File: src/rtl/adder_pkg.sv
// Shared definitions for the extended adder and the blocks that consume its results.
package adder_pkg;

  localparam int WORD_W = 32;

  typedef enum logic [1:0] {
    MODE_ADD = 2'b00,
    MODE_SUB = 2'b01,
    MODE_INC = 2'b10,
    MODE_DEC = 2'b11
  } mode_e;

  // One buffered adder result together with its derived status flags.
  typedef struct packed {
    logic [1:0]        mode;
    logic              cout;
    logic              zero;
    logic              neg;
    logic              ovf;
    logic [WORD_W-1:0] result;
  } entry_t;

endpackage

File: src/rtl/adder_flag_gen.sv
// Status flag derivation for an adder result. The overflow rule depends only on the
// operand and result sign bits, so any consumer of the adder can reuse this block.
module adder_flag_gen
  import adder_pkg::*;
(
  input  logic [1:0]        mode,
  input  logic [WORD_W-1:0] a,
  input  logic [WORD_W-1:0] b,
  input  logic [WORD_W-1:0] result,
  output logic              zero,
  output logic              neg,
  output logic              ovf
);

  logic sa, sb, sr;

  assign sa   = a[WORD_W-1];
  assign sb   = b[WORD_W-1];
  assign sr   = result[WORD_W-1];
  assign zero = (result == '0);
  assign neg  = sr;

  // Signed overflow per mode; operand B does not take part for increment/decrement.
  always_comb begin
    ovf = 1'b0;
    case (mode)
      MODE_ADD: ovf = (sa == sb) && (sr != sa);
      MODE_SUB: ovf = (sa != sb) && (sr != sa);
      MODE_INC: ovf = !sa && sr;
      default:  ovf = sa && !sr;
    endcase
  end

endmodule

File: src/rtl/adder_result_stage.sv
// Registered result stage behind the extended adder: captures each result with its
// flags into a small FIFO and keeps saturating operation and overflow counters.
// All outputs, including in_ready, come from registered state only.
module adder_result_stage
  import adder_pkg::*;
#(
  parameter int DEPTH = 2,
  parameter int CNT_W = 16
) (
  input  logic              clk,
  input  logic              rst_n,
  input  logic              clear,
  input  logic              in_valid,
  output logic              in_ready,
  input  logic [1:0]        in_mode,
  input  logic [WORD_W-1:0] in_a,
  input  logic [WORD_W-1:0] in_b,
  input  logic [WORD_W-1:0] in_result,
  input  logic              in_cout,
  output logic              out_valid,
  input  logic              out_ready,
  output logic [WORD_W-1:0] out_result,
  output logic              out_cout,
  output logic [1:0]        out_mode,
  output logic              out_zero,
  output logic              out_neg,
  output logic              out_ovf,
  output logic [CNT_W-1:0]  op_count,
  output logic [CNT_W-1:0]  ovf_count
);

  localparam int PTR_W = (DEPTH > 1) ? $clog2(DEPTH) : 1;
  localparam logic [PTR_W:0] FULL_CNT = (PTR_W + 1)'(DEPTH);

  entry_t           mem [DEPTH];
  logic [PTR_W-1:0] wr_ptr;
  logic [PTR_W-1:0] rd_ptr;
  logic [PTR_W:0]   count;

  logic   full, empty, push, pop;
  logic   f_zero, f_neg, f_ovf;
  entry_t new_entry;
  entry_t head;

  adder_flag_gen u_flag_gen (
    .mode   (in_mode),
    .a      (in_a),
    .b      (in_b),
    .result (in_result),
    .zero   (f_zero),
    .neg    (f_neg),
    .ovf    (f_ovf)
  );

  assign full  = (count == FULL_CNT);
  assign empty = (count == '0);
  // in_ready ignores a same-cycle pop so it never depends on out_ready.
  assign push  = in_valid && !full;
  assign pop   = out_ready && !empty;

  assign new_entry = '{mode:   in_mode,
                       cout:   in_cout,
                       zero:   f_zero,
                       neg:    f_neg,
                       ovf:    f_ovf,
                       result: in_result};

  // Entry storage; only the slot under the write pointer changes on a push.
  always_ff @(posedge clk or negedge rst_n) begin
    if (!rst_n) begin
      for (int i = 0; i < DEPTH; i++) begin
        mem[i] <= '0;
      end
    end else if (!clear && push) begin
      mem[wr_ptr] <= new_entry;
    end
  end

  // Pointers and occupancy; clear wins over any push or pop in the same cycle.
  always_ff @(posedge clk or negedge rst_n) begin
    if (!rst_n) begin
      wr_ptr <= '0;
      rd_ptr <= '0;
      count  <= '0;
    end else if (clear) begin
      wr_ptr <= '0;
      rd_ptr <= '0;
      count  <= '0;
    end else begin
      if (push) wr_ptr <= wr_ptr + 1'b1;
      if (pop)  rd_ptr <= rd_ptr + 1'b1;
      case ({push, pop})
        2'b10:   count <= count + 1'b1;
        2'b01:   count <= count - 1'b1;
        default: count <= count;
      endcase
    end
  end

  // Saturating statistics of accepted operations.
  always_ff @(posedge clk or negedge rst_n) begin
    if (!rst_n) begin
      op_count  <= '0;
      ovf_count <= '0;
    end else if (clear) begin
      op_count  <= '0;
      ovf_count <= '0;
    end else if (push) begin
      if (op_count != '1)           op_count  <= op_count + 1'b1;
      if (f_ovf && ovf_count != '1) ovf_count <= ovf_count + 1'b1;
    end
  end

  assign head       = mem[rd_ptr];
  assign in_ready   = !full;
  assign out_valid  = !empty;
  assign out_result = head.result;
  assign out_cout   = head.cout;
  assign out_mode   = head.mode;
  assign out_zero   = head.zero;
  assign out_neg    = head.neg;
  assign out_ovf    = head.ovf;

endmodule

File: config.mk
export PLATFORM = ihp-sg13g2
export DESIGN_NAME = adder_result_stage
export DESIGN_NICKNAME = d
export VERILOG_FILES = /design/src/rtl/adder_pkg.sv /design/src/rtl/adder_flag_gen.sv /design/src/rtl/adder_result_stage.sv
export SDC_FILE = /design/constraint.sdc
export NUM_CORES = 1
export LEC_CHECK = 0
export BUFFER_PORTS_ARGS = -buffer_cell sg13g2_buf_2
export CAP_MARGIN = 20
export CORE_ASPECT_RATIO = 1.75
export CORE_MARGIN = 24
export CORE_UTILIZATION = 57
export DETAILED_ROUTE_END_ITERATION = 10
export PLACE_DENSITY = 0.95
export SYNTH_ARGS = -nofsm -noshare
export SYNTH_HDL_FRONTEND = slang
export SYNTH_HIERARCHICAL = 1
export SYNTH_SLANG_ARGS = --single-unit
File: constraint.sdc
create_clock -name clk -period 3.3 [get_ports clk]
set_input_delay 0.33 -clock clk [delete_from_list [all_inputs] [get_ports clk]]
set_output_delay 0.33 -clock clk [all_outputs]
set_load 0.05 [all_outputs]
==> results of run 1 <==
-- through the flow --
| stage | util (%) | area [um2] |
|---|---|---|
| after global placement | 65.1 | 11000 |
| after detailed placement | 65.1 | 11000 |
| after CTS | 69.6 | 11800 |
| after floorplan | - | 9930 |
| final | 69.6 | 11800 |
| after global routing | 69.6 | 11800 |
-- area by class of cell --
| class | count | area, um2 | area share [%] |
|---|---|---|---|
| sequential | 112 | 5490 | 46.7 |
| multi-input combinational | 299 | 4060 | 34.5 |
| timing repair buffer | 162 | 1380 | 11.7 |
| clock buffer | 17 | 749 | 6.37 |
| inverter | 15 | 81.6 | 0.694 |
-- state kept, by name, summed over array words and instances, names as in the netlist --
| name | flops |
|---|---|
| mem | 76 |
| wr_ptr | 1 |
| op_count | 16 |
| count | 2 |
| ovf_count | 16 |
| rd_ptr | 1 |
-- power groups by stage --
stage | registers [mW] | clock network, mW | logic, mW
2_1_floorplan | 2.24 | 0 | 0.483
3_3_place_gp | 2.25 | 0 | 0.652
3_5_place_dp | 2.27 | 0 | 0.669
4_1_cts | 2.26 | 1.10 | 0.685
5_1_grt | 2.28 | 1.15 | 0.718
6_report | 2.26 | 1.09 | 0.678
-- metal layers --
| metal | vias up | part of all wire, % | track usage, % |
|---|---|---|---|
| Metal5 | - | 0 | 0 |
| Metal4 | 0 | 3.1 | 0.113 |
| Metal3 | 122 | 41 | 12.5 |
| Metal2 | 2066 | 56 | 24.9 |
| Metal1 | 2032 | - | - |
-- critical path, cell delays in order, from the launching register on --
cell and delay [ps]:
sg13g2_dfrbpq_1 280, sg13g2_buf_1 260, sg13g2_buf_1 240, sg13g2_buf_1 250
sg13g2_mux2_1 220, sg13g2_buf_2 150
-- final timing paths --
path	from	endpoint	slack [ps]	cells past startpoint
max	rd_ptr	out_result[20]	1270	5
min	in_cout	mem[73]	230	2
max reg2reg	count[1]	mem[52]	1530	7
min reg2reg	mem[22]	mem[22]	320	1
max in group asynchronous	rst_n	mem[30]	2030	5
min in group asynchronous	rst_n	mem[46]	260	1
-- logic make-up (layout without fill, tap and decap cells) --
group	count (synthesis)	count (layout)
AOI/OAI and AO/OA	34	34
xor gates and xnor gates	3	3
buffers and inverters	42	194
DFF	112	112
muxes	127	127
and+or+nand+nor	135	135
-- placed cells by master (no fill, tap or decap) --
cell / netlist / layout
sg13g2_nor4_1: 9 / 9
sg13g2_nand2_1: 8 / 8
sg13g2_xnor2_1: 1 / 1
sg13g2_and3_1: 3 / 3
sg13g2_nand3b_1: 2 / 2
sg13g2_xor2_1: 2 / 2
sg13g2_nor3_2: 4 / 4
sg13g2_or2_1: 1 / 1
sg13g2_buf_16: 0 / 16
sg13g2_or3_1: 1 / 1
sg13g2_dfrbpq_1: 112 / 112
sg13g2_or3_2: 1 / 1
sg13g2_or4_1: 1 / 1
sg13g2_a221oi_1: 2 / 2
sg13g2_nand4_1: 11 / 11
sg13g2_a21oi_1: 21 / 21
sg13g2_nor2b_1: 16 / 16
sg13g2_nor4_2: 9 / 9
sg13g2_nor2_1: 28 / 28
sg13g2_and4_1: 3 / 3
sg13g2_buf_2: 3 / 113
sg13g2_and2_1: 3 / 3
sg13g2_a21o_1: 1 / 1
sg13g2_o21ai_1: 10 / 10
sg13g2_inv_1: 15 / 15
sg13g2_mux2_1: 127 / 127
sg13g2_nor3_1: 19 / 19
sg13g2_nand2_2: 1 / 1
sg13g2_nand3_1: 12 / 12
sg13g2_buf_1: 15 / 49
sg13g2_buf_8: 4 / 1
sg13g2_nand2b_1: 3 / 3
==> flow_results.org, run 1 <==
** Floorplanning
- Tap cell count :: 0
- Number of cell rows :: 45
- Overall die width :: roughly 150 um
- Starting utilization of the core area :: between 50% and 60%
- Area of the placeable core :: about 0.017 mm2
- The floorplan step defined a die boundary enclosing about 0.033 mm2.
- Die span in y :: 223 um
- Top-level port count :: around 180

** Global route
- Global routing consumed, over all layers together, under 10% of the routing resources.
- Maximum number of pins on one net before global-route repair :: 17
- Number of global-route vias before repair :: 4334
- Antenna violations before repair :: 0
- After global routing the overflow that remains totals 0.
- Wire length of the first global-routing pass :: approximately 32 mm

** CTS
- Number of buffers created by CTS :: 17
- Clock tree from TritonCTS :: done
- Bufs on Longest Clock Path :: 2
- Post-CTS repair timing setup buffer count :: 0
- Clock tree synthesis selected as its root buffer the cell sg13g2_buf_8.
- At the later pin of the worst-skew pair, clock insertion delay measures around 300 ps.
- The clock tree synthesis step divided the H-tree into 4 levels.
- In this run, post-CTS repair resized a total of 0 instances.
- Number of sinks handled by clock tree synthesis :: ~110
- # hold bufs at CTS :: 0
- Clock slew at the register clock pins of the worst setup and hold paths :: 30 ps

** Timing
- Number of pins exceeding their max-slew limit in the final report :: 0
- Worst Max-Slew Pin Slew :: 372 ps
- Shortest period the worst path allows :: a little over 2000 ps
- Max-Slew Margin vs Limit :: 85.2%
- The final hold violation count came to 0.
- Highest achievable clock rate :: between 0.4 and 0.5 GHz
- Setup repair after global routing missed its margin :: no
- Pins over their fanout limit :: 1
- Period utilization :: between 60 and 70%
- Clock Skew :: ~5.2 ps
- Summed over all failing endpoints, the final setup total negative slack is 0 ps.
- Setup violators final :: 0
- Final worst slack :: between 1000 and 1500 ps
- Worst hold slack after final layout :: between 200 and 250 ps

** Yosys
- The synthesized netlist contains 32 unique library cells.
- Yosys printed 4 warnings.
- Synthesized Nets :: between 500 and 600
- Main combinational cell family by area after synthesis :: multiplexers
- Sorting the synthesized cells by how often they occur yields sg13g2_mux2_1 (127), sg13g2_dfrbpq_1 (112), sg13g2_nor2_1 (28), sg13g2_a21oi_1 (21), sg13g2_nor3_1 (19).
- Post-Synthesis Mean Instance Area :: ~22 um2
- Share of synthesized area occupied by flip-flops and latches :: a little under three fifths
- The synthesized design devotes to its leading area cell type a little under three fifths of total area.
- For this run, the leading register cell type out of synthesis is sg13g2_dfrbpq_1.
- sg13g2_mux2_1 is the most common cell in the netlist.
- Summing the areas of all compound-gate instances in the mapped netlist gives about 3.3% of the synthesized area.
- The synthesized design contains roughly 110 register bits.
- The synthesized netlist devotes less than 1% of its cell area to XOR and XNOR gates.
- After synthesis the cells add up to a little under 0.01 mm2.
- The portion of synthesized area spent on multiplexers is a little under a quarter.
- Area fraction in and, or, nand and nor cells after synthesis :: 14.0%
- Cell count after synthesis :: approximately 450
- The biggest area contributor in the post-synthesis netlist is sg13g2_dfrbpq_1.
- By area the synthesized netlist is led by sg13g2_dfrbpq_1 (55%), sg13g2_mux2_1 (23%), sg13g2_nor2_1 (2.0%).

** Worst hold path
- The path class of the tightest hold or removal check is in2reg.

** Power and ir drop
- Cell internal power was estimated by the tool at 3.17 mW.
- Peak ir drop on the vdd network :: between 2 and 2.5 mV
- Pwr/cell area :: between 300 and 400 mW/mm2
- Register share of total power :: 56.1%
- Net switching is between 20% and 30% of the power.
- Power comes to 4.03 mW.
- Net switching power figure :: 0.859 mW
- Leakage :: around 420 nW
- In this run, the combinational gates consume around 17% of the power.
- Of the total power, the clock network draws between 20% and 30%.

** Finish
- The number of antenna diodes in the final layout is 0.
- The finished layout holds a little over 600 standard cells, fillers aside.
- The area growth from synthesis to layout is 18.4%.
- Final-layout fill cell count :: between 600 and 700
- Final Net Count :: slightly above 700
- Of the cells placed in the final design, the portion with a size suffix greater than 1 is roughly a quarter.

** Setup path
- Data on the critical path is required at its endpoint by ~3000 ps.
- STA puts the critical path data arrival time at approximately 1700 ps.
- The critical path in this run is classified as reg2out.
- Max FO, Critical Path :: 8
- The worst setup path is launched from a flip-flop.
- Endpoint kind of the worst setup timing path :: output port

** Route
- The count of nets left with antenna violations once routing finished came out at 0.
- Drt via density :: 6.98
- Routed wire length per instance :: roughly 35 um
- In the detailed route, the total length drawn on Metal4 is approximately 660 um.
- The final layout contains routed wiring with a total length of roughly 21 mm.
- The detailed router placed approximately 4200 vias in this run.
- Drc violations :: 0
- Total length of routed Metal3 wires :: roughly 8.8 mm
- After detailed routing, the wire length on Metal2 is around 12 mm.
- 1st-iter DRT viols :: ~330
- The first TritonRoute pass finished after 5 iterations.

** Placed design
- Buffers placed on the I/O ports in this run total roughly 110.
- In this run, placement finished with an instance count of between 500 and 600.
- Routability-driven placement finished with a final weighted congestion of 0.570.
- Placement-stage worst setup slack :: 1450 ps
- Detail Placement HPWL :: roughly 17 mm

** Run status
- The checks that failed: max-fanout violations.
- The flow ran to the end, but the final reports show violations.

** Flow run
- The tool flagged a number of max-cap violations equal to 0.
(Power assumes the default switching activity.)
==> run 2: changes to the inputs <==
CORE_UTILIZATION = 48   (was 57)
PLACE_DENSITY = 0.89   (was 0.95)
clock period = 1.8 ns   (was 3.3 ns; I/O delays follow)
==> flow_results.org, run 2 (synthesized netlist as in run 1, its figures left out) <==
** Run status
- The flow ran to the end, but the final reports show violations.
- Violations in the final reports :: max-fanout violations

** Setup path
- Max FO, Critical Path :: 8 (unchanged)
- The arrival time of the worst setup path is 1300 ps (-400 ps).
- Setup slack of the most critical reg-to-reg path :: 330 ps (-1200 ps)
- The worst setup path is launched from a flip-flop.
- Endpoint kind of the worst setup timing path :: output port
- The required time reported for the critical path endpoint is 1620 ps (-1350 ps).
- Critical path start-end classification :: reg2out

** Finish
- The flip-flop count of the largest register, all copies and words added was 76 (unchanged).
- Antenna Cells :: 0 (unchanged)
- Leaving out fill and tap cells, the most frequent cell in the layout is sg13g2_mux2_1.
- Most used cells in the layout excluding fill and tap cells :: sg13g2_mux2_1 (127), sg13g2_buf_2 (115), sg13g2_dfrbpq_1 (112), sg13g2_buf_1 (56), sg13g2_nor2_1 (28)
- Final Net Count :: 720 (+1.3%)
- The final non-filler cell area is 0.0118 mm2 (+0.59%).
- Biggest register :: mem
- Largest registers in the final layout :: mem x76, op_count x16, ovf_count x16
- The fraction of layout instances using a drive strength above 1 came to 23.9% (-0.026 points).
- Final-layout fill cell count :: 982 (+45%)
- The area growth from synthesis to layout is 19.1%.

** Floorplanning
- The initial core utilization was 49.4% (-9.3 points).
- Area of the placeable core :: 0.0201 mm2 (+19%)
- The tap cell count was 0 (unchanged).
- The vertical die dimension is 238 um (+7.0%).
- Overall die width :: 157 um (+6.1%)
- Top-level port count :: 176 (unchanged)
- The die area was 0.0373 mm2 (+14%).
- Number of cell rows :: 49 (+8.9%)

** Route
- Total length of routed Metal3 wires :: 9.17 mm (+4.8%)
- The count of antenna-violating nets left after detailed routing came to 0 (unchanged).
- Total wire length :: 20.6 mm (-3.6%)
- The number of DRC markers in iteration 0 is 252 (-24%).
- Drt via density :: 6.67 (-4.4%)
- Metal2 Routed Length :: 10.7 mm (-11%)
- The overall via count from detail_route came to 4093 (-3.0%).
- Metal4 WL :: 773 um (+18%)
- Drc violations :: 0 (unchanged)
- Router iterations before antenna repair :: 5 (unchanged)
- Routed wire length per instance :: 33.6 um (-5.0%)

** Timing
- Max-Slew Margin vs Limit :: 86.9% (+1.7 points)
- Period utilization :: slightly above 80%
- Final hold viol count :: 0 (unchanged)
- Pins over their fanout limit :: 1 (unchanged)
- Shortest period the worst path allows :: 1480 ps
- Clock Skew :: 6.20 ps (+0.978 ps)
- The sum of negative setup slack was 0 ps (unchanged).
- Setup repair after global routing left no endpoint under its margin.
- The total count of max-transition violations in the final report came to 0 (unchanged).
- The number of failing setup endpoints in the final timing report was 0 (unchanged).
- The actual slew at the worst max-slew pin is 329 ps (-43.4 ps).
- Based on the critical path, the design can be clocked at up to roughly 0.68 GHz.

** Worst hold path
- Type of the most critical hold path :: in2reg

** Power and ir drop
- The combinational share of power is 16.6% (-0.2 points).
- Register share of total power :: 56.0% (about the same)
- Internal power contribution :: 5.82 mW (+83%)
- Pwr/cell area :: 623 mW/mm2 (+82%)
- Switch share :: 20.9% (-0.37 points)
- Leakage :: 605 nW (+44%)
- The switching power summed over all nets came to 1.54 mW (+79%).
- Clk network pwr share :: 27.4% (+0.3 points)
- Peak ir drop on the vdd network :: 7.43 mV (+230%)

** Global route
- Wire length of the first global-routing pass :: 31.3 mm (-3.3%)
- Antenna violations before repair :: 0 (unchanged)
- The final global-route overflow total is 0 (unchanged).
- The largest net degree at the start of global routing was 17 (unchanged).
- The number of global-route vias before repair came to 4330 (-0.092%).
- Tot GR Track Use :: 7.53% (-1.5 points)

** Placed design
- The final weighted congestion in routability-driven placement was 0.560 (-1.8%).
- Detail Placement HPWL :: 16.7 mm (+0.56%)
- The count of input and output buffers is 113 (unchanged).
- The cell area after placement was 0.0111 mm2 (+0.63%).

** CTS
- Clock latency reported for the late side of the worst-skew pair :: 300 ps (about the same)
- Clock slew at the register clock pins of the worst setup and hold paths :: 30 ps (about the same)
- The number of buffers inserted by hold repair at cts is 0 (unchanged).
- Number of buffers created by CTS :: 17 (unchanged)
- CTS root buf :: sg13g2_buf_8
- Post-CTS repair timing setup buffer count :: 0 (unchanged)
- The number of clock sinks is 112 (unchanged).
- Clock tree from TritonCTS :: done
- CTS H-tree lvls :: 4 (unchanged)
- Bufs on Longest Clock Path :: 2 (unchanged)
- The number of gates given a new drive strength after cts came to 0 (unchanged).

** Flow run
- Reported max-cap violation count :: 0 (unchanged)
-- run 2: critical path: stages (launching register included) --
cell             delay (ps)
sg13g2_dfrbpq_1         200
sg13g2_buf_1            220
sg13g2_buf_1            230
sg13g2_mux2_1           200
sg13g2_buf_2            150
-- run 2: worst paths after layout --
path,start,to,cells after the start
setup / recovery,rd_ptr,out_zero,4
hold / removal,in_cout,mem[35],2
setup reg to reg,count[1],mem[20],7
hold reg to reg,ovf_count[6],ovf_count[6],2
max in group asynchronous,rst_n,mem[66],3
min in group asynchronous,rst_n,mem[72],1
-- run 2: per-layer routing --
layer	global-route usage, %	vias up	part of all wire (%)
Metal5	0	-	0
Metal2	18.8	1915	52
Metal4	0.367	0	3.7
Metal3	11.7	136	44
Metal1	-	2042	-
-- run 2: through the flow --
stage                     hold WS, ps  setup WS [ps]  total power [mW]  instances  utilization, %
after floorplan                   277            422              4.99        453               -
after global placement            291            277              5.34        597            55.1
after detailed placement          300            249              5.39        597            55.1
after CTS                        61.8            273              7.42        614            58.9
after global routing             68.7            183              7.59        614            58.9
final                            85.6            324              7.36        614            58.9
-- run 2: final cells by class --
| cell class | count | area, um2 | share of cell area, % |
|---|---|---|---|
| inverters | 15 | 81.6 | 0.690 |
| repair buffers | 171 | 1450 | 12.3 |
| clock buffers | 17 | 749 | 6.34 |
| flip-flops and latches | 112 | 5490 | 46.4 |
| multi-input cells | 299 | 4060 | 34.3 |
-- run 2: power by group through the flow --
| stage | Clock, mW | Combinational, mW | Sequential [mW] |
|---|---|---|---|
| 4_1_cts | 2.04 | 1.24 | 4.13 |
| 3_5_place_dp | 0 | 1.23 | 4.16 |
| 3_3_place_gp | 0 | 1.21 | 4.13 |
| 5_1_grt | 2.13 | 1.30 | 4.16 |
| 6_report | 2.02 | 1.22 | 4.13 |
| 2_1_floorplan | 0 | 0.886 | 4.10 |
==> run 3: changes to the inputs <==
ABC_AREA = 1   (was unset)
CORE_UTILIZATION = 53   (was 48)
PLACE_DENSITY = 0.92   (was 0.89)
clock period = 1.5 ns   (was 1.8 ns; I/O delays follow)
==> flow_results.org, run 3 <==
** Yosys
- The total of flip-flops plus latches after synthesis was 112 (unchanged).
- Distinct cell type count of the synthesized netlist :: 24 (-25%)
- The average cell area after synthesis was 15.9 um2 (-28%).
- Sorting the synthesized cells by how often they occur yields sg13g2_dfrbpq_1 (112), sg13g2_nand2_1 (97), sg13g2_nor2_1 (79), sg13g2_inv_1 (69), sg13g2_o21ai_1 (45).
- The total of warnings raised by yosys came to 4 (unchanged).
- The count of mapped cells out of synthesis came to 644 (+42%).
- Synth area leaders :: sg13g2_dfrbpq_1 (54%), sg13g2_nand2_1 (6.9%), sg13g2_mux2_1 (6.8%)
- Flip-flop cell with the highest count after synthesis :: sg13g2_dfrbpq_1
- Summed over all instances, the cell type with the most area after synthesis is sg13g2_dfrbpq_1.
- The fraction of the yosys area taken by sequential cells came to 53.7% (-1.5 points).
- The area share of the leading cell type in the synthesized netlist was 53.7% (-1.5 points).
- In the post-synthesis netlist, the cell with the most instances is sg13g2_dfrbpq_1.
- The synthesized area is 0.0102 mm2 (+2.8%).
- Synthesized Nets :: 748 (+34%)

** Timing
- Max-Slew Margin vs Limit :: 90.2% (+3.3 points)
- The sum of negative setup slack was -4500 ps (-4500 ps).
- The clock tree skew after final layout came to 4.44 ps (-1.76 ps).
- Shortest period the worst path allows :: roughly 1700 ps
- Period utilization :: 116%
- The final hold violation count was 0 (unchanged).
- Setup violators final :: 31 (+31)
- Final worst slack :: -235 ps (-559 ps)
- Highest achievable clock rate :: around 0.58 GHz
- The number of max-fanout violations in the final report was 1 (unchanged).
- Setup repair after global routing could not meet its margin everywhere.
- Worst Max-Slew Pin Slew :: 247 ps (-82.2 ps)
- Worst hold slack after final layout :: 35.1 ps (-50.4 ps)
- The total count of max-transition violations in the final report was 0 (unchanged).

** Placed design
- Number of input and output port buffers inserted :: 113 (unchanged)
- The number of placed instances with taps included is 834 (+40%).
- The half-perimeter wire length after detailed placement was 16.7 mm (+0.24%).
- Cell area after placement :: 0.0119 mm2 (+7.2%)
- The setup slack after placement is -63.3 ps (-313 ps).
- Routability congestion estimate :: 0.575 (+2.7%)

** CTS
- The root buffer cell chosen for the clock tree is sg13g2_buf_8.
- Clock tree from TritonCTS :: done
- The number of clock sinks came to 112 (unchanged).
- # hold bufs at CTS :: 0 (unchanged)
- Number of buffers created by CTS :: 17 (unchanged)
- The buffer depth of the longest clock path is 2 (unchanged).
- Clock slew at the register clock pins of the worst setup and hold paths :: 30 ps (about the same)
- CTS H-tree lvls :: 4 (unchanged)
- The clock latency on the worst-skew pair is 300 ps (about the same).

** Finish
- Final-layout fill cell count :: 766 (-22%)
- Relative to the synthesized area, the layout overhead comes to 29.9%.
- Biggest register :: mem
- Most common cell after layout, fill and taps aside :: sg13g2_buf_2
- Max reg flops :: 76 (unchanged)
- Number of standard cells in the final layout excluding fillers :: 907 (+48%)
- The fraction of layout instances using a drive strength above 1 came to 28.9% (+4.9 points).
- In the layout the commonest cells are sg13g2_buf_2 (138), sg13g2_buf_1 (134), sg13g2_dfrbpq_1 (104), sg13g2_nor2_1 (76), sg13g2_nand2_1 (67).
- The final non-filler cell area came to 0.0133 mm2 (+12%).
- The antenna diode count is 0 (unchanged).
- Largest registers in the final layout :: mem x76, op_count x16, ovf_count x16
- The fraction of the core area covered by cells at the end of the flow was 71.4% (+13 points).
- Final Net Count :: 998 (+39%)

** Route
- The number of detailed-routing iterations run before antenna repair came to 4 (-1).
- The Metal4 wire length was 1.50 mm (+94%).
- Post-route antenna net violation count :: 0 (unchanged)
- The detailed-route wire length per cell came to 27.1 um (-20%).
- 1st-iter DRT viols :: 308 (+22%)
- The number of DRC violations after detailed routing came to 0 (unchanged).
- The Metal2 layer wirelength in the final routing came to 12.9 mm (+20%).
- The detail-routed via count per cell was 6.06 (-9.0%).
- Total wire length :: 24.5 mm (+19%)
- The Metal3 layer wire length in the routed design is 10.1 mm (+11%).
- Number of vias in the routed layout :: 5499 (+34%)

** Worst hold path
- The number of cells traversed by the worst hold path is 3 (+1).
- The tightest min-delay check is of the in2reg type.

** Setup path
- The required time reported for the critical path endpoint was 1680 ps (+60 ps).
- Slowest stage cell, crit path :: sg13g2_dfrbpq_2
- The worst path buffer plus inverter count came to 1 (-2).
- The maximum single-stage delay on the critical path was 190 ps (-40 ps).
- The logic depth of the worst register-to-register path is 15 (+8).
- Endpoint kind of the worst setup timing path :: flip-flop
- Critical path start-end classification :: reg2reg
- Max FO, Critical Path :: 5 (-3)
- Most common cell on crit path :: sg13g2_nand2_2
- CP delay by family, top :: simple AND/OR/NAND/NOR gates
- Critical Path Source Type :: flip-flop
- The signal on the critical path passes through nand2_2, nor2_2, nand2_2, nor2b_2, nand2_2, nor2b_2, nand2_2, nor2b_2, nand3_1, nor3_2, nand3_1, nand2_2, buf_2, nand3_1, nand2_2.
- The arrival time of the worst setup path is 1910 ps (+610 ps).
- The number of stages on the worst setup path was 15 (+11).

** Flow run
- The max-capacitance violation count is 0 (unchanged).

** Floorplanning
- The tap cell count is 0 (unchanged).
- Number of cell rows :: 47 (-4.1%)
- The die extent in x came to 153 um (-2.4%).
- The count of pins on the block boundary was 176 (unchanged).
- The vertical die dimension came to 232 um (-2.8%).
- The initial core utilization was 54.9% (+5.5 points).
- Area of the placeable core :: 0.0186 mm2 (-7.5%)
- Die area :: 0.0354 mm2 (-5.2%)

** Global route
- The wire length of the first global-routing pass was 36.1 mm (+15%).
- Overflow left after global routing :: 0 (unchanged)
- The total global-route track usage came to 8.98% (+1.4 points).
- The number of antenna violations at the first check in global routing was 0 (unchanged).
- Maximum number of pins on one net before global-route repair :: 17 (unchanged)
- The number of global-route vias before repair came to 5331 (+23%).

** Run status
- The checks that failed: max-fanout violations, negative setup slack.
- Outcome :: finished, violations left

** Power and ir drop
- The leakage power figure came to 445 nW (-27%).
- The post-route total power is 9.36 mW (+27%).
- Pwr/cell area :: 705 mW/mm2 (+13%)
- Peak ir drop on the vdd network :: 27.8 mV (+270%)
[run 3: worst paths after layout]
path                       slack, ps      endpoint         start
min in group asynchronous        220  ovf_count[5]         rst_n
setup / recovery                -240  ovf_count[0]  ovf_count[1]
hold reg to reg                  290  op_count[15]  op_count[15]
hold / removal                    40       mem[73]       in_cout
setup reg to reg                -240  ovf_count[0]  ovf_count[1]
max in group asynchronous        880       mem[24]         rst_n
[run 3: layout make-up]
type | instances | area [um2] | area share [%]
flip-flops and latches | 112 | 5500 | 41.5
multi-input cells | 429 | 4230 | 31.9
repair buffers | 265 | 2300 | 17.3
inverters | 69 | 381 | 2.87
clock buffers | 32 | 858 | 6.47
[run 3: what timing repair did]
action                                  4_1_cts  5_1_grt
gates resized for setup                      20       35
endpoints found under the setup margin       27       86
pin swaps                                     6        7
setup buffers                                32        9
endpoints found under the hold margin         0        0
[run 3: metal layers]
layer / GRT usage, % / up-vias / share of wire [%]
Metal3: 12.8 / 236 / 41
Metal2: 24.1 / 2575 / 53
Metal1: - / 2688 / -
Metal4: 0.329 / 0 / 6.1
Metal5: 0 / - / 0
[run 3: cell families (layout without fill, tap and decap cells)]
| family | Yosys count | in the layout | synth area share, % |
|---|---|---|---|
| DFF | 112 | 112 | 53.7 |
| muxes | 38 | 38 | 6.75 |
| AOI/OAI and AO/OA | 91 | 91 | 8.16 |
| xor gates and xnor gates | 2 | 2 | 0.284 |
| and+or+nand+nor | 298 | 298 | 24.7 |
| buffers and inverters | 103 | 366 | 6.41 |
[run 3: power breakdown]
part           switching, mW  internal (mW)
registers              0.201           4.79
logic                   1.15          0.637
clock network          0.867           1.71
[run 3: tightest hold or removal path: stages]
cell,delay [ps]
sg13g2_buf_2,60
sg13g2_inv_1,40
sg13g2_a21oi_1,50
